File: config.mk
export PLATFORM = ihp-sg13g2
export DESIGN_NAME = packet_sync_flat
export DESIGN_NICKNAME = d
export VERILOG_FILES = /design/src/rtl/ble_rx_pkg.sv /design/src/rtl/packet_sync_if.sv /design/src/rtl/bit_sampler.sv /design/src/rtl/packet_sync.sv /design/src/flat_wrapper.sv
export SDC_FILE = /design/constraint.sdc
export NUM_CORES = 1
export LEC_CHECK = 0
export BUFFER_PORTS_ARGS = -buffer_cell sg13g2_buf_4
export CAP_MARGIN = 5
export CORE_MARGIN = 22
export CORE_UTILIZATION = 40
export CTS_CLUSTER_SIZE = 5
export DETAILED_ROUTE_END_ITERATION = 6
export GPL_ROUTABILITY_DRIVEN = 0
export PLACE_DENSITY = 0.58
export SYNTH_ARGS = -nofsm -noshare
export SYNTH_HDL_FRONTEND = slang
export SYNTH_SLANG_ARGS = --single-unit
File: constraint.sdc
create_clock -name clk -period 2.3 [get_ports clk]
set_input_delay 0.69 -clock clk [delete_from_list [all_inputs] [get_ports clk]]
set_output_delay 0.69 -clock clk [all_outputs]
set_load 0.03 [all_outputs]
File: src/rtl/ble_rx_pkg.sv
// Shared types and constants for the BLE receive chain.
// Used by the packet framing stage and its interface.
package ble_rx_pkg;

  typedef enum logic [2:0] {
    IDLE,
    ACCESS,
    HEADER,
    PAYLOAD,
    DONE
  } pkt_state_t;

  localparam logic [31:0] BLE_ADV_AA = 32'h8E89BED6;
  localparam int AA_LEN  = 32;
  localparam int HDR_LEN = 16;

endpackage

File: src/rtl/packet_sync_if.sv
// Bit-stream input and framed-packet output bundle
// between preamble detector, packet_sync and dewhitener.
interface packet_sync_if;
  import ble_rx_pkg::*;

  logic               en;
  logic               data_bit;
  logic               preamble_detected;
  logic               aa_match;
  logic [HDR_LEN-1:0] header;
  logic               bit_out;
  logic               bit_valid;
  logic               pkt_done;
  logic               pkt_abort;

  modport master (
    output en,
    output data_bit,
    output preamble_detected,
    input  aa_match,
    input  header,
    input  bit_out,
    input  bit_valid,
    input  pkt_done,
    input  pkt_abort
  );

  modport slave (
    input  en,
    input  data_bit,
    input  preamble_detected,
    output aa_match,
    output header,
    output bit_out,
    output bit_valid,
    output pkt_done,
    output pkt_abort
  );

endinterface

File: src/rtl/bit_sampler.sv
// Mid-bit sample strobe generator for the oversampled
// bit stream; restarted on every preamble detect.
module bit_sampler #(
  parameter int SAMPLE_RATE = 16
) (
  input  logic clk,
  input  logic resetn,
  input  logic en,
  input  logic start,
  output logic strobe
);

  localparam int PW = $clog2(SAMPLE_RATE);

  logic [PW-1:0] phase_q, phase_d;

  // Count down per enabled cycle; strobe and reload at zero.
  always_comb begin
    phase_d = phase_q;
    strobe  = 1'b0;
    if (en) begin
      if (start) begin
        phase_d = PW'(SAMPLE_RATE/2 - 2);
      end else if (phase_q == '0) begin
        strobe  = 1'b1;
        phase_d = PW'(SAMPLE_RATE - 1);
      end else begin
        phase_d = phase_q - PW'(1);
      end
    end
  end

  // Phase register.
  always_ff @(posedge clk or negedge resetn) begin
    if (!resetn) phase_q <= '0;
    else         phase_q <= phase_d;
  end

endmodule

File: src/rtl/packet_sync.sv
// BLE packet framing: access-address correlation, header
// capture and payload/CRC bit streaming.
module packet_sync
  import ble_rx_pkg::*;
#(
  parameter int          SAMPLE_RATE = 16,
  parameter logic [31:0] ACCESS_ADDR = BLE_ADV_AA,
  parameter int          AA_ERRORS   = 1,
  parameter int          MAX_LEN     = 37,
  parameter int          CRC_BITS    = 24
) (
  input logic         clk,
  input logic         resetn,
  packet_sync_if.slave rx
);

  pkt_state_t         state_q, state_d;
  logic [5:0]         cnt_q, cnt_d;
  logic [AA_LEN-2:0]  aa_sr_q, aa_sr_d;
  logic [HDR_LEN-2:0] hdr_sr_q, hdr_sr_d;
  logic [11:0]        rem_q, rem_d;
  logic [HDR_LEN-1:0] header_q, header_d;
  logic               aa_match_q, aa_match_d;
  logic               bit_out_q, bit_out_d;
  logic               bit_valid_q, bit_valid_d;
  logic               pkt_done_q, pkt_done_d;
  logic               pkt_abort_q, pkt_abort_d;

  logic               start;
  logic               strobe;
  logic [AA_LEN-1:0]  aa_word;
  logic [HDR_LEN-1:0] hdr_word;
  logic [7:0]         len;
  logic [11:0]        rem_load;
  logic               aa_ok;

  function automatic int popcount(input logic [AA_LEN-1:0] v);
    int n;
    n = 0;
    for (int i = 0; i < AA_LEN; i++) n += int'(v[i]);
    return n;
  endfunction

  bit_sampler #(
    .SAMPLE_RATE(SAMPLE_RATE)
  ) u_sampler (
    .clk   (clk),
    .resetn(resetn),
    .en    (rx.en),
    .start (start),
    .strobe(strobe)
  );

  assign start    = rx.en & rx.preamble_detected
                  & (state_q == IDLE);
  assign aa_word  = {rx.data_bit, aa_sr_q};
  assign hdr_word = {rx.data_bit, hdr_sr_q};
  assign len      = hdr_word[15:8];
  assign rem_load = 12'({len, 3'b000}) + 12'(CRC_BITS);
  assign aa_ok    = popcount(aa_word ^ ACCESS_ADDR)
                  <= AA_ERRORS;

  // Framing FSM: next state, shift registers, output pulses.
  always_comb begin
    state_d     = state_q;
    cnt_d       = cnt_q;
    aa_sr_d     = aa_sr_q;
    hdr_sr_d    = hdr_sr_q;
    rem_d       = rem_q;
    header_d    = header_q;
    aa_match_d  = 1'b0;
    bit_out_d   = 1'b0;
    bit_valid_d = 1'b0;
    pkt_done_d  = 1'b0;
    pkt_abort_d = 1'b0;
    unique case (state_q)
      IDLE: begin
        if (start) begin
          cnt_d   = '0;
          state_d = ACCESS;
        end
      end
      ACCESS: begin
        if (strobe) begin
          aa_sr_d = aa_word[AA_LEN-1:1];
          if (cnt_q == 6'(AA_LEN - 1)) begin
            cnt_d = '0;
            if (aa_ok) begin
              aa_match_d = 1'b1;
              state_d    = HEADER;
            end else begin
              state_d = IDLE;
            end
          end else begin
            cnt_d = cnt_q + 6'd1;
          end
        end
      end
      HEADER: begin
        if (strobe) begin
          hdr_sr_d = hdr_word[HDR_LEN-1:1];
          if (cnt_q == 6'(HDR_LEN - 1)) begin
            cnt_d    = '0;
            header_d = hdr_word;
            if (len > 8'(MAX_LEN)) begin
              pkt_abort_d = 1'b1;
              state_d     = IDLE;
            end else begin
              rem_d   = rem_load;
              state_d = (rem_load == '0) ? DONE : PAYLOAD;
            end
          end else begin
            cnt_d = cnt_q + 6'd1;
          end
        end
      end
      PAYLOAD: begin
        if (strobe) begin
          bit_valid_d = 1'b1;
          bit_out_d   = rx.data_bit;
          rem_d       = rem_q - 12'd1;
          if (rem_q == 12'd1) state_d = DONE;
        end
      end
      DONE: begin
        pkt_done_d = 1'b1;
        state_d    = IDLE;
      end
      default: state_d = IDLE;
    endcase
  end

  // State and output registers; reset drops everything.
  always_ff @(posedge clk or negedge resetn) begin
    if (!resetn) begin
      state_q     <= IDLE;
      cnt_q       <= '0;
      aa_sr_q     <= '0;
      hdr_sr_q    <= '0;
      rem_q       <= '0;
      header_q    <= '0;
      aa_match_q  <= 1'b0;
      bit_out_q   <= 1'b0;
      bit_valid_q <= 1'b0;
      pkt_done_q  <= 1'b0;
      pkt_abort_q <= 1'b0;
    end else begin
      state_q     <= state_d;
      cnt_q       <= cnt_d;
      aa_sr_q     <= aa_sr_d;
      hdr_sr_q    <= hdr_sr_d;
      rem_q       <= rem_d;
      header_q    <= header_d;
      aa_match_q  <= aa_match_d;
      bit_out_q   <= bit_out_d;
      bit_valid_q <= bit_valid_d;
      pkt_done_q  <= pkt_done_d;
      pkt_abort_q <= pkt_abort_d;
    end
  end

  assign rx.aa_match  = aa_match_q;
  assign rx.header    = header_q;
  assign rx.bit_out   = bit_out_q;
  assign rx.bit_valid = bit_valid_q;
  assign rx.pkt_done  = pkt_done_q;
  assign rx.pkt_abort = pkt_abort_q;

endmodule

File: src/flat_wrapper.sv
// flat-port wrapper written by rule: the top's interface ports become plain ports
module packet_sync_flat import ble_rx_pkg::*;
#(
  parameter int          SAMPLE_RATE = 16,
  parameter logic [31:0] ACCESS_ADDR = BLE_ADV_AA,
  parameter int          AA_ERRORS   = 1,
  parameter int          MAX_LEN     = 37,
  parameter int          CRC_BITS    = 24
)
  (clk, resetn, rx_en, rx_data_bit, rx_preamble_detected, rx_aa_match, rx_header, rx_bit_out, rx_bit_valid, rx_pkt_done, rx_pkt_abort);
  packet_sync_if rx_i ();
  input logic clk;
  input logic resetn;
  input wire logic [$bits(rx_i.en)-1:0] rx_en;
  input wire logic [$bits(rx_i.data_bit)-1:0] rx_data_bit;
  input wire logic [$bits(rx_i.preamble_detected)-1:0] rx_preamble_detected;
  output wire logic [$bits(rx_i.aa_match)-1:0] rx_aa_match;
  output wire logic [$bits(rx_i.header)-1:0] rx_header;
  output wire logic [$bits(rx_i.bit_out)-1:0] rx_bit_out;
  output wire logic [$bits(rx_i.bit_valid)-1:0] rx_bit_valid;
  output wire logic [$bits(rx_i.pkt_done)-1:0] rx_pkt_done;
  output wire logic [$bits(rx_i.pkt_abort)-1:0] rx_pkt_abort;
  assign rx_i.en = rx_en;
  assign rx_i.data_bit = rx_data_bit;
  assign rx_i.preamble_detected = rx_preamble_detected;
  assign rx_aa_match = rx_i.aa_match;
  assign rx_header = rx_i.header;
  assign rx_bit_out = rx_i.bit_out;
  assign rx_bit_valid = rx_i.bit_valid;
  assign rx_pkt_done = rx_i.pkt_done;
  assign rx_pkt_abort = rx_i.pkt_abort;
  packet_sync #(.SAMPLE_RATE(SAMPLE_RATE), .ACCESS_ADDR(ACCESS_ADDR), .AA_ERRORS(AA_ERRORS), .MAX_LEN(MAX_LEN), .CRC_BITS(CRC_BITS)) u_core (.clk(clk), .resetn(resetn), .rx(rx_i));
endmodule
==> metrics.md, run 1 <==
| Metric | Value |
|---|---|
| Max capacitance violation total | 0 |
| Clk Tree Root Cell | buf_8 |
| First-pass GRT wire length | 22300 µm |
| Setup bufs post-CTS | 0 |
| Core area | 21100 µm² |
| Total number of vias | 3525 |
| Site Rows | 38 |
| Diode count | 0 |
| Post-Place Worst Slack | approximately 0.14 ns |
| Cts hold-fix bufs | 0 |
| Syn_area_per_cell | 17.9 µm² |
| Power density over the cells | between 500 and 600 nW/µm² |
| Die area | 36600 µm² |
| Unrepaired setup endpoints after global routing | no |
| Max-fanout violation count | 1 |
| # clock sinks | 92 |
| Final period utilization | 89.4% |
| Register bit count reported by yosys | 92 |
| ANT nets after route | 0 |
| N_taps | 0 |
| Nets@finish | 551 |
| Seq/Total Area, Yosys | between 50% and 60% |
| CTS max path bufs | 2 |
| Distinct cell type count after synthesis | 30 |
| Post-CTS sizing | 0 |
| Rel. slew slack | 86.7% |
| Worst EP arrival | ~2.2 ns |
| Die Y | 191 µm |
| Largest net degree at the start of global routing | 17 |
| Synthesis Warnings | 1 |
| Final-report max-slew violation count | 0 |
| Via density | approximately 6.4 |
| Initial core utilization | 41.2% |
| Drt wl/cell | 25.0 µm |
| Area growth syn-to-layout | 14.1% |
| Hold Slack | 0.288 ns |
| Slew @ Worst Pin | ~0.33 ns |
| Status | complete, but fails checks |
| Post-Syn Area | about 8700 µm² |
| Required time worst endpoint | between 2 and 2.5 ns |
| Fmax | 486 MHz |
| Die width | between 150 and 200 µm |
| H-tree depth | 4 |
| DRT Pass-1 Iters | 4 |
| Dpl hpwl | around 10000 µm |
| Most frequent cells in the layout | 92 x dfrbpq_1, 54 x mux2_1, 48 x o21ai_1 |
| Most common cell after layout, fill and taps aside | dfrbpq_1 |
| Total grt overflow | 0 |
| Crit Path Category | register to register |
| Final setup margin | roughly 0.24 ns |
| CTS buffer count | 17 |
| Fin Setup TNS | 0 ns |
| Number of port buffers | 25 |
| DRT iter0 DRCs | roughly 180 |
| Fin. Hold Viols | 0 |
| Vias in the first global route | 3672 |
| Maximum VDD drop | a little over 5 mV |
| Setup-failing EPs final | 0 |
| Post-synthesis cell count | 484 |
| I/O pin count | 26 |
| Hold depth | 2 |
| Total Routing Usage GR | 5.22% |
| Initial antenna violation count | 0 |
| Worst skew pair latency | 0.30 ns |
| Syn Nets | roughly 490 |
| Drt drc | 0 |
| Worst-case reg-to-reg path depth | 8 |
| Most common flop cell mapped by yosys | dfrbpq_1 |
| Worst-case clock skew | 0.0144 ns |
| Crit path time final | 2.06 ns |
| Share of layout cells above drive strength 1 | under 10% |
| Register clock-pin slew on the reported worst setup and hold paths | 0.03 ns |
| Failing checks | max-fanout violations |
| Leak | ~760 nW |
| TritonCTS clock tree | built |
| Crit path max fanout | 6 |
| Worst setup SP type | register |
| HP Class | register to register |
| Final WL | 13700 µm |
| Crit. End Element | register |
## layout make-up
class / instances / area, µm²
clock inverters: 4 / 21.8
flip-flops and latches: 92 / 4510
clock buffers: 17 / 749
inverters: 22 / 122
multi-input cells: 342 / 3810
fillers: 1202 / 11200
repair buffers: 71 / 699
## worst max-delay path: stages (launching register included)
cell	delay, ns
dfrbpq_1	0.25
xnor2_1	0.17
xnor2_1	0.28
xnor2_1	0.21
xnor2_1	0.30
mux2_2	0.24
and4_1	0.10
or4_1	0.21
a221oi_1	0.15
## synthesized netlist by cell type (all sizes together) (6+ instances only)
cell / number / area [µm²]
and2: 12 / 109
nand3: 17 / 154
dfrbpq: 92 / 4510
nand2: 42 / 305
nor2: 28 / 203
a21oi: 27 / 245
buf: 28 / 247
nand2b: 11 / 99.8
nor2b: 6 / 54.4
o21ai: 48 / 435
nor4: 6 / 65.3
xnor2: 29 / 421
inv: 22 / 122
mux2: 57 / 1040
nand4: 6 / 65.3
or2: 9 / 81.6
xor2: 6 / 87.1
a22oi: 9 / 97.6
nor3: 10 / 90.7
## cells by family (layout without fill, tap and decap cells)
logic type	count (synthesis)	in the layout	synth area share, %
simple gates	158	158	15.8
compound gates	92	92	10.2
flops	92	92	51.9
buf+inv	50	114	4.24
xor+xnor	35	35	5.85
mux	57	57	12.0
## final timing paths
kind	start	to	slack (ns)
min reg2reg	u_core.rx.header[11]	u_core.rx.header[11]	0.29
max	u_core.aa_sr_q[9]	u_core.state_q[1]	0.24
max in group asynchronous	resetn	u_core.aa_sr_q[18]	1.18
min	u_core.rx.header[11]	u_core.rx.header[11]	0.29
min in group asynchronous	resetn	u_core.cnt_q[1]	0.60
max reg2reg	u_core.aa_sr_q[9]	u_core.state_q[1]	0.24
## flip-flops by register name (all words and copies together), names as in the netlist
signal and flops:
u_core.rx.bit_out 1, u_core.rem_q 12, u_core.rx.aa_match 1, u_core.state_q 3, u_core.aa_sr_q 31, u_core.rx.header 16
u_core.u_sampler.phase_q 4, u_core.cnt_q 6, u_core.rx.pkt_abort 1, u_core.rx.pkt_done 1, u_core.hdr_sr_q 15, u_core.rx.bit_valid 1
## metrics by stage
stage	util (%)	area [µm²]	cells	power, mW
global placement	43.3	9140	527	3.73
finish	47.0	9910	548	5.32
global route	47.0	9910	548	5.54
floorplan	-	8690	484	3.54
detailed placement	43.3	9140	527	3.78
CTS	47.0	9910	548	5.33
## layer usage
layer | share of wire, % | wire (µm) | up-vias | global-route usage [%]
Metal5 | 0.080 | 11 | - | 0
Metal4 | 1.3 | 174 | 4 | 0
Metal3 | 44 | 6080 | 44 | 8.40
Metal2 | 54 | 7430 | 1615 | 13.0
Metal1 | - | - | 1862 | -
## power breakdown
group | switching, mW | internal [mW]
Clock | 0.490 | 1.05
Sequential | 0.156 | 2.42
Combinational | 0.655 | 0.556
Total | 1.30 | 4.02
(Power assumes the default switching activity.)
==> run 2, diff against run 1 <==
--- a/config.mk
+++ b/config.mk
@@ -8,3 +8,3 @@
 export BUFFER_PORTS_ARGS = -buffer_cell sg13g2_buf_4
-export CAP_MARGIN = 5
+export CAP_MARGIN = 10
 export CORE_MARGIN = 22
@@ -14,2 +14,3 @@
 export GPL_ROUTABILITY_DRIVEN = 0
+export MAX_ROUTING_LAYER = Metal4
 export PLACE_DENSITY = 0.58
--- a/constraint.sdc
+++ b/constraint.sdc
@@ -3,2 +3,2 @@
 set_output_delay 0.69 -clock clk [all_outputs]
-set_load 0.03 [all_outputs]
+set_load 0.02 [all_outputs]
==> run 2 against run 1 <==
Cell count stayed put. Utilization did not move. Global-route usage rose by 2.0 points. Hold slack lost 0.0013 ns. Sequential cell count did not move. Total power hardly changed. Via count is 0.14% lower. Sequential power is essentially flat. Largest cell class unchanged. The flow still finishes with violations (max-fanout violations). Clock-buffer cell count is the same. First-iteration DRC count is 5.5% lower.
==> metrics.md, run 2 (same netlist as run 1, synthesis figures left out) <==
| Metric | Value |
|---|---|
| Status | complete, but fails checks |
| Failing checks | max-fanout violations |
| Fin. Hold Viols | 0 (unchanged) |
| Diode count | 0 (unchanged) |
| # clock sinks | 92 (unchanged) |
| Metal2 wire length | 7190 µm (-3.2%) |
| Fin Setup TNS | 0 ns (unchanged) |
| Most common cell after layout, fill and taps aside | dfrbpq_1 |
| Slew @ Worst Pin | 0.312 ns (-0.0217 ns) |
| First-pass GRT wire length | 22300 µm (+0.32%) |
| ANT nets after route | 0 (unchanged) |
| Via density | 6.42 (-0.14%) |
| Crit Path Category | register to register |
| Maximum VDD drop | 5.10 mV (+0.16%) |
| Initial antenna violation count | 0 (unchanged) |
| Worst skew pair latency | 0.30 ns (about the same) |
| Required time worst endpoint | 2.45 ns (about the same) |
| I/O pin count | 26 (unchanged) |
| Die width | 191 µm (unchanged) |
| HP Start | u_core.rx.header[13] |
| Reg area | 4510 µm² (unchanged) |
| Leak | 765 nW (unchanged) |
| Total grt overflow | 0 (unchanged) |
| Largest stage delay on the critical path | 0.31 ns (about the same) |
| Final-report max-slew violation count | 0 (unchanged) |
| DRT iter0 DRCs | 173 (-5.5%) |
| Total power | 5.32 mW (about the same) |
| Filler cell count | 1202 (unchanged) |
| Post-CTS sizing | 0 (unchanged) |
| CTS max path bufs | 2 (unchanged) |
| Max reg flops | 31 (unchanged) |
| Max-fanout violation count | 1 (unchanged) |
| Crit path max fanout | 6 (unchanged) |
| CP Launch Point | u_core.aa_sr_q[9] |
| Die Y | 191 µm (unchanged) |
| Crit path time final | 2.07 ns (+0.0114 ns) |
| N_taps | 0 (unchanged) |
| Final WL | 13700 µm (about the same) |
| Largest net degree at the start of global routing | 17 (unchanged) |
| CP cell instances | xnor2_1, xnor2_1, xnor2_1, xnor2_1, mux2_2, and4_1, or4_1, a221oi_1 |
| Unrepaired setup endpoints after global routing | no |
| Cts hold-fix bufs | 0 (unchanged) |
| Core area | 21100 µm² (unchanged) |
| Power density over the cells | 537 nW/µm² (about the same) |
| Setup-failing EPs final | 0 (unchanged) |
| TritonCTS clock tree | built |
| Number of port buffers | 25 (unchanged) |
| Drt drc | 0 (unchanged) |
| Vias in the first global route | 3704 (+0.87%) |
| Total number of vias | 3520 (-0.14%) |
| Final period utilization | 89.9% (+0.49 points) |
| DRT Pass-1 Iters | 4 (unchanged) |
| Worst EP arrival | 2.22 ns (about the same) |
| Drt wl/cell | 25.0 µm (about the same) |
| Area of the multi-input gates | 3810 µm² (unchanged) |
| Fmax | 483 MHz (-0.55%) |
| Routed wl Metal4 | 364 µm (+110%) |
| Metal3 WL | 6160 µm (+1.2%) |
| Nets@finish | 551 (unchanged) |
| Register clock-pin slew on the reported worst setup and hold paths | 0.03 ns (about the same) |
| CP max-delay cell | xnor2_1 |
| H-tree depth | 4 (unchanged) |
| Dpl hpwl | 10400 µm (unchanged) |
| Setup bufs post-CTS | 0 (unchanged) |
| Share of layout cells above drive strength 1 | 8.58% (unchanged) |
| Worst setup SP type | register |
| Rel. slew slack | 87.6% (+0.86 points) |
| Die area | 36600 µm² (unchanged) |
| Initial core utilization | 41.2% (unchanged) |
| Crit. End Element | register |
| Critical R2R Launch | u_core.aa_sr_q[9] |
| CTS buffer count | 17 (unchanged) |
| Total Routing Usage GR | 7.25% (+2.0 points) |
| Worst-case clock skew | 0.0167 ns (+0.00233 ns) |
| HP Class | register to register |
| Site Rows | 38 (unchanged) |
| Most frequent cells in the layout | 92 x dfrbpq_1, 54 x mux2_1, 48 x o21ai_1 |
| Clk Tree Root Cell | buf_8 |
| Worst path most repeated cell | xnor2_1 |
| Most flops, register | u_core.aa_sr_q |
| Max capacitance violation total | 0 (unchanged) |
| Area growth syn-to-layout | 14.1% (unchanged) |
[run 2: worst paths after layout]
check / endpoint / slack (ns) / cells after the start
worst max register to register: u_core.state_q[1] / 0.23 / 8
max in group asynchronous: u_core.aa_sr_q[18] / 1.19 / 3
min in group asynchronous: u_core.cnt_q[1] / 0.60 / 1
worst max-delay path: u_core.state_q[1] / 0.23 / 8
worst min register to register: u_core.rx.header[13] / 0.29 / 2
worst min-delay path: u_core.rx.header[13] / 0.29 / 2
[run 2: layout make-up]
cell class | instances | share of cell area [%]
repair buffers | 71 | 7.05
clock buffers | 17 | 7.56
clock inverters | 4 | 0.220
flip-flops and latches | 92 | 45.5
inverters | 22 | 1.23
multi-input cells | 342 | 38.5
[run 2: where the power goes]
| group | switching (mW) | internal (mW) |
|---|---|---|
| logic | 0.655 | 0.556 |
| registers | 0.156 | 2.42 |
| clock network | 0.486 | 1.05 |
[run 2: worst max-delay path: cells and delay by family, from the launching register on]
| kind | cells | cell delay (ns) |
|---|---|---|
| compound gates | 1 | 0.15 |
| mux | 1 | 0.25 |
| xor+xnor | 4 | 0.98 |
| simple gates | 2 | 0.31 |
| flops | 1 | 0.25 |
[run 2: metal layers]
layer | share of wire [%] | up-vias | GRT usage, %
Metal1 | - | 1863 | -
Metal5 | 0 | - | -
Metal2 | 52 | 1601 | 13.0
Metal3 | 45 | 56 | 8.41
Metal4 | 2.7 | 0 | 0
[run 2: through the flow]
stage	cell area, µm²	setup WS [ns]	utilization [%]	hold WS [ns]	std cells
global route	9910	0.0974	47.0	0.309	548
CTS	9910	0.266	47.0	0.289	548
detailed placement	9140	0.141	43.3	0.281	527
floorplan	8690	0.166	-	0.265	484
finish	9910	0.232	47.0	0.287	548
global placement	9140	0.185	43.3	0.283	527
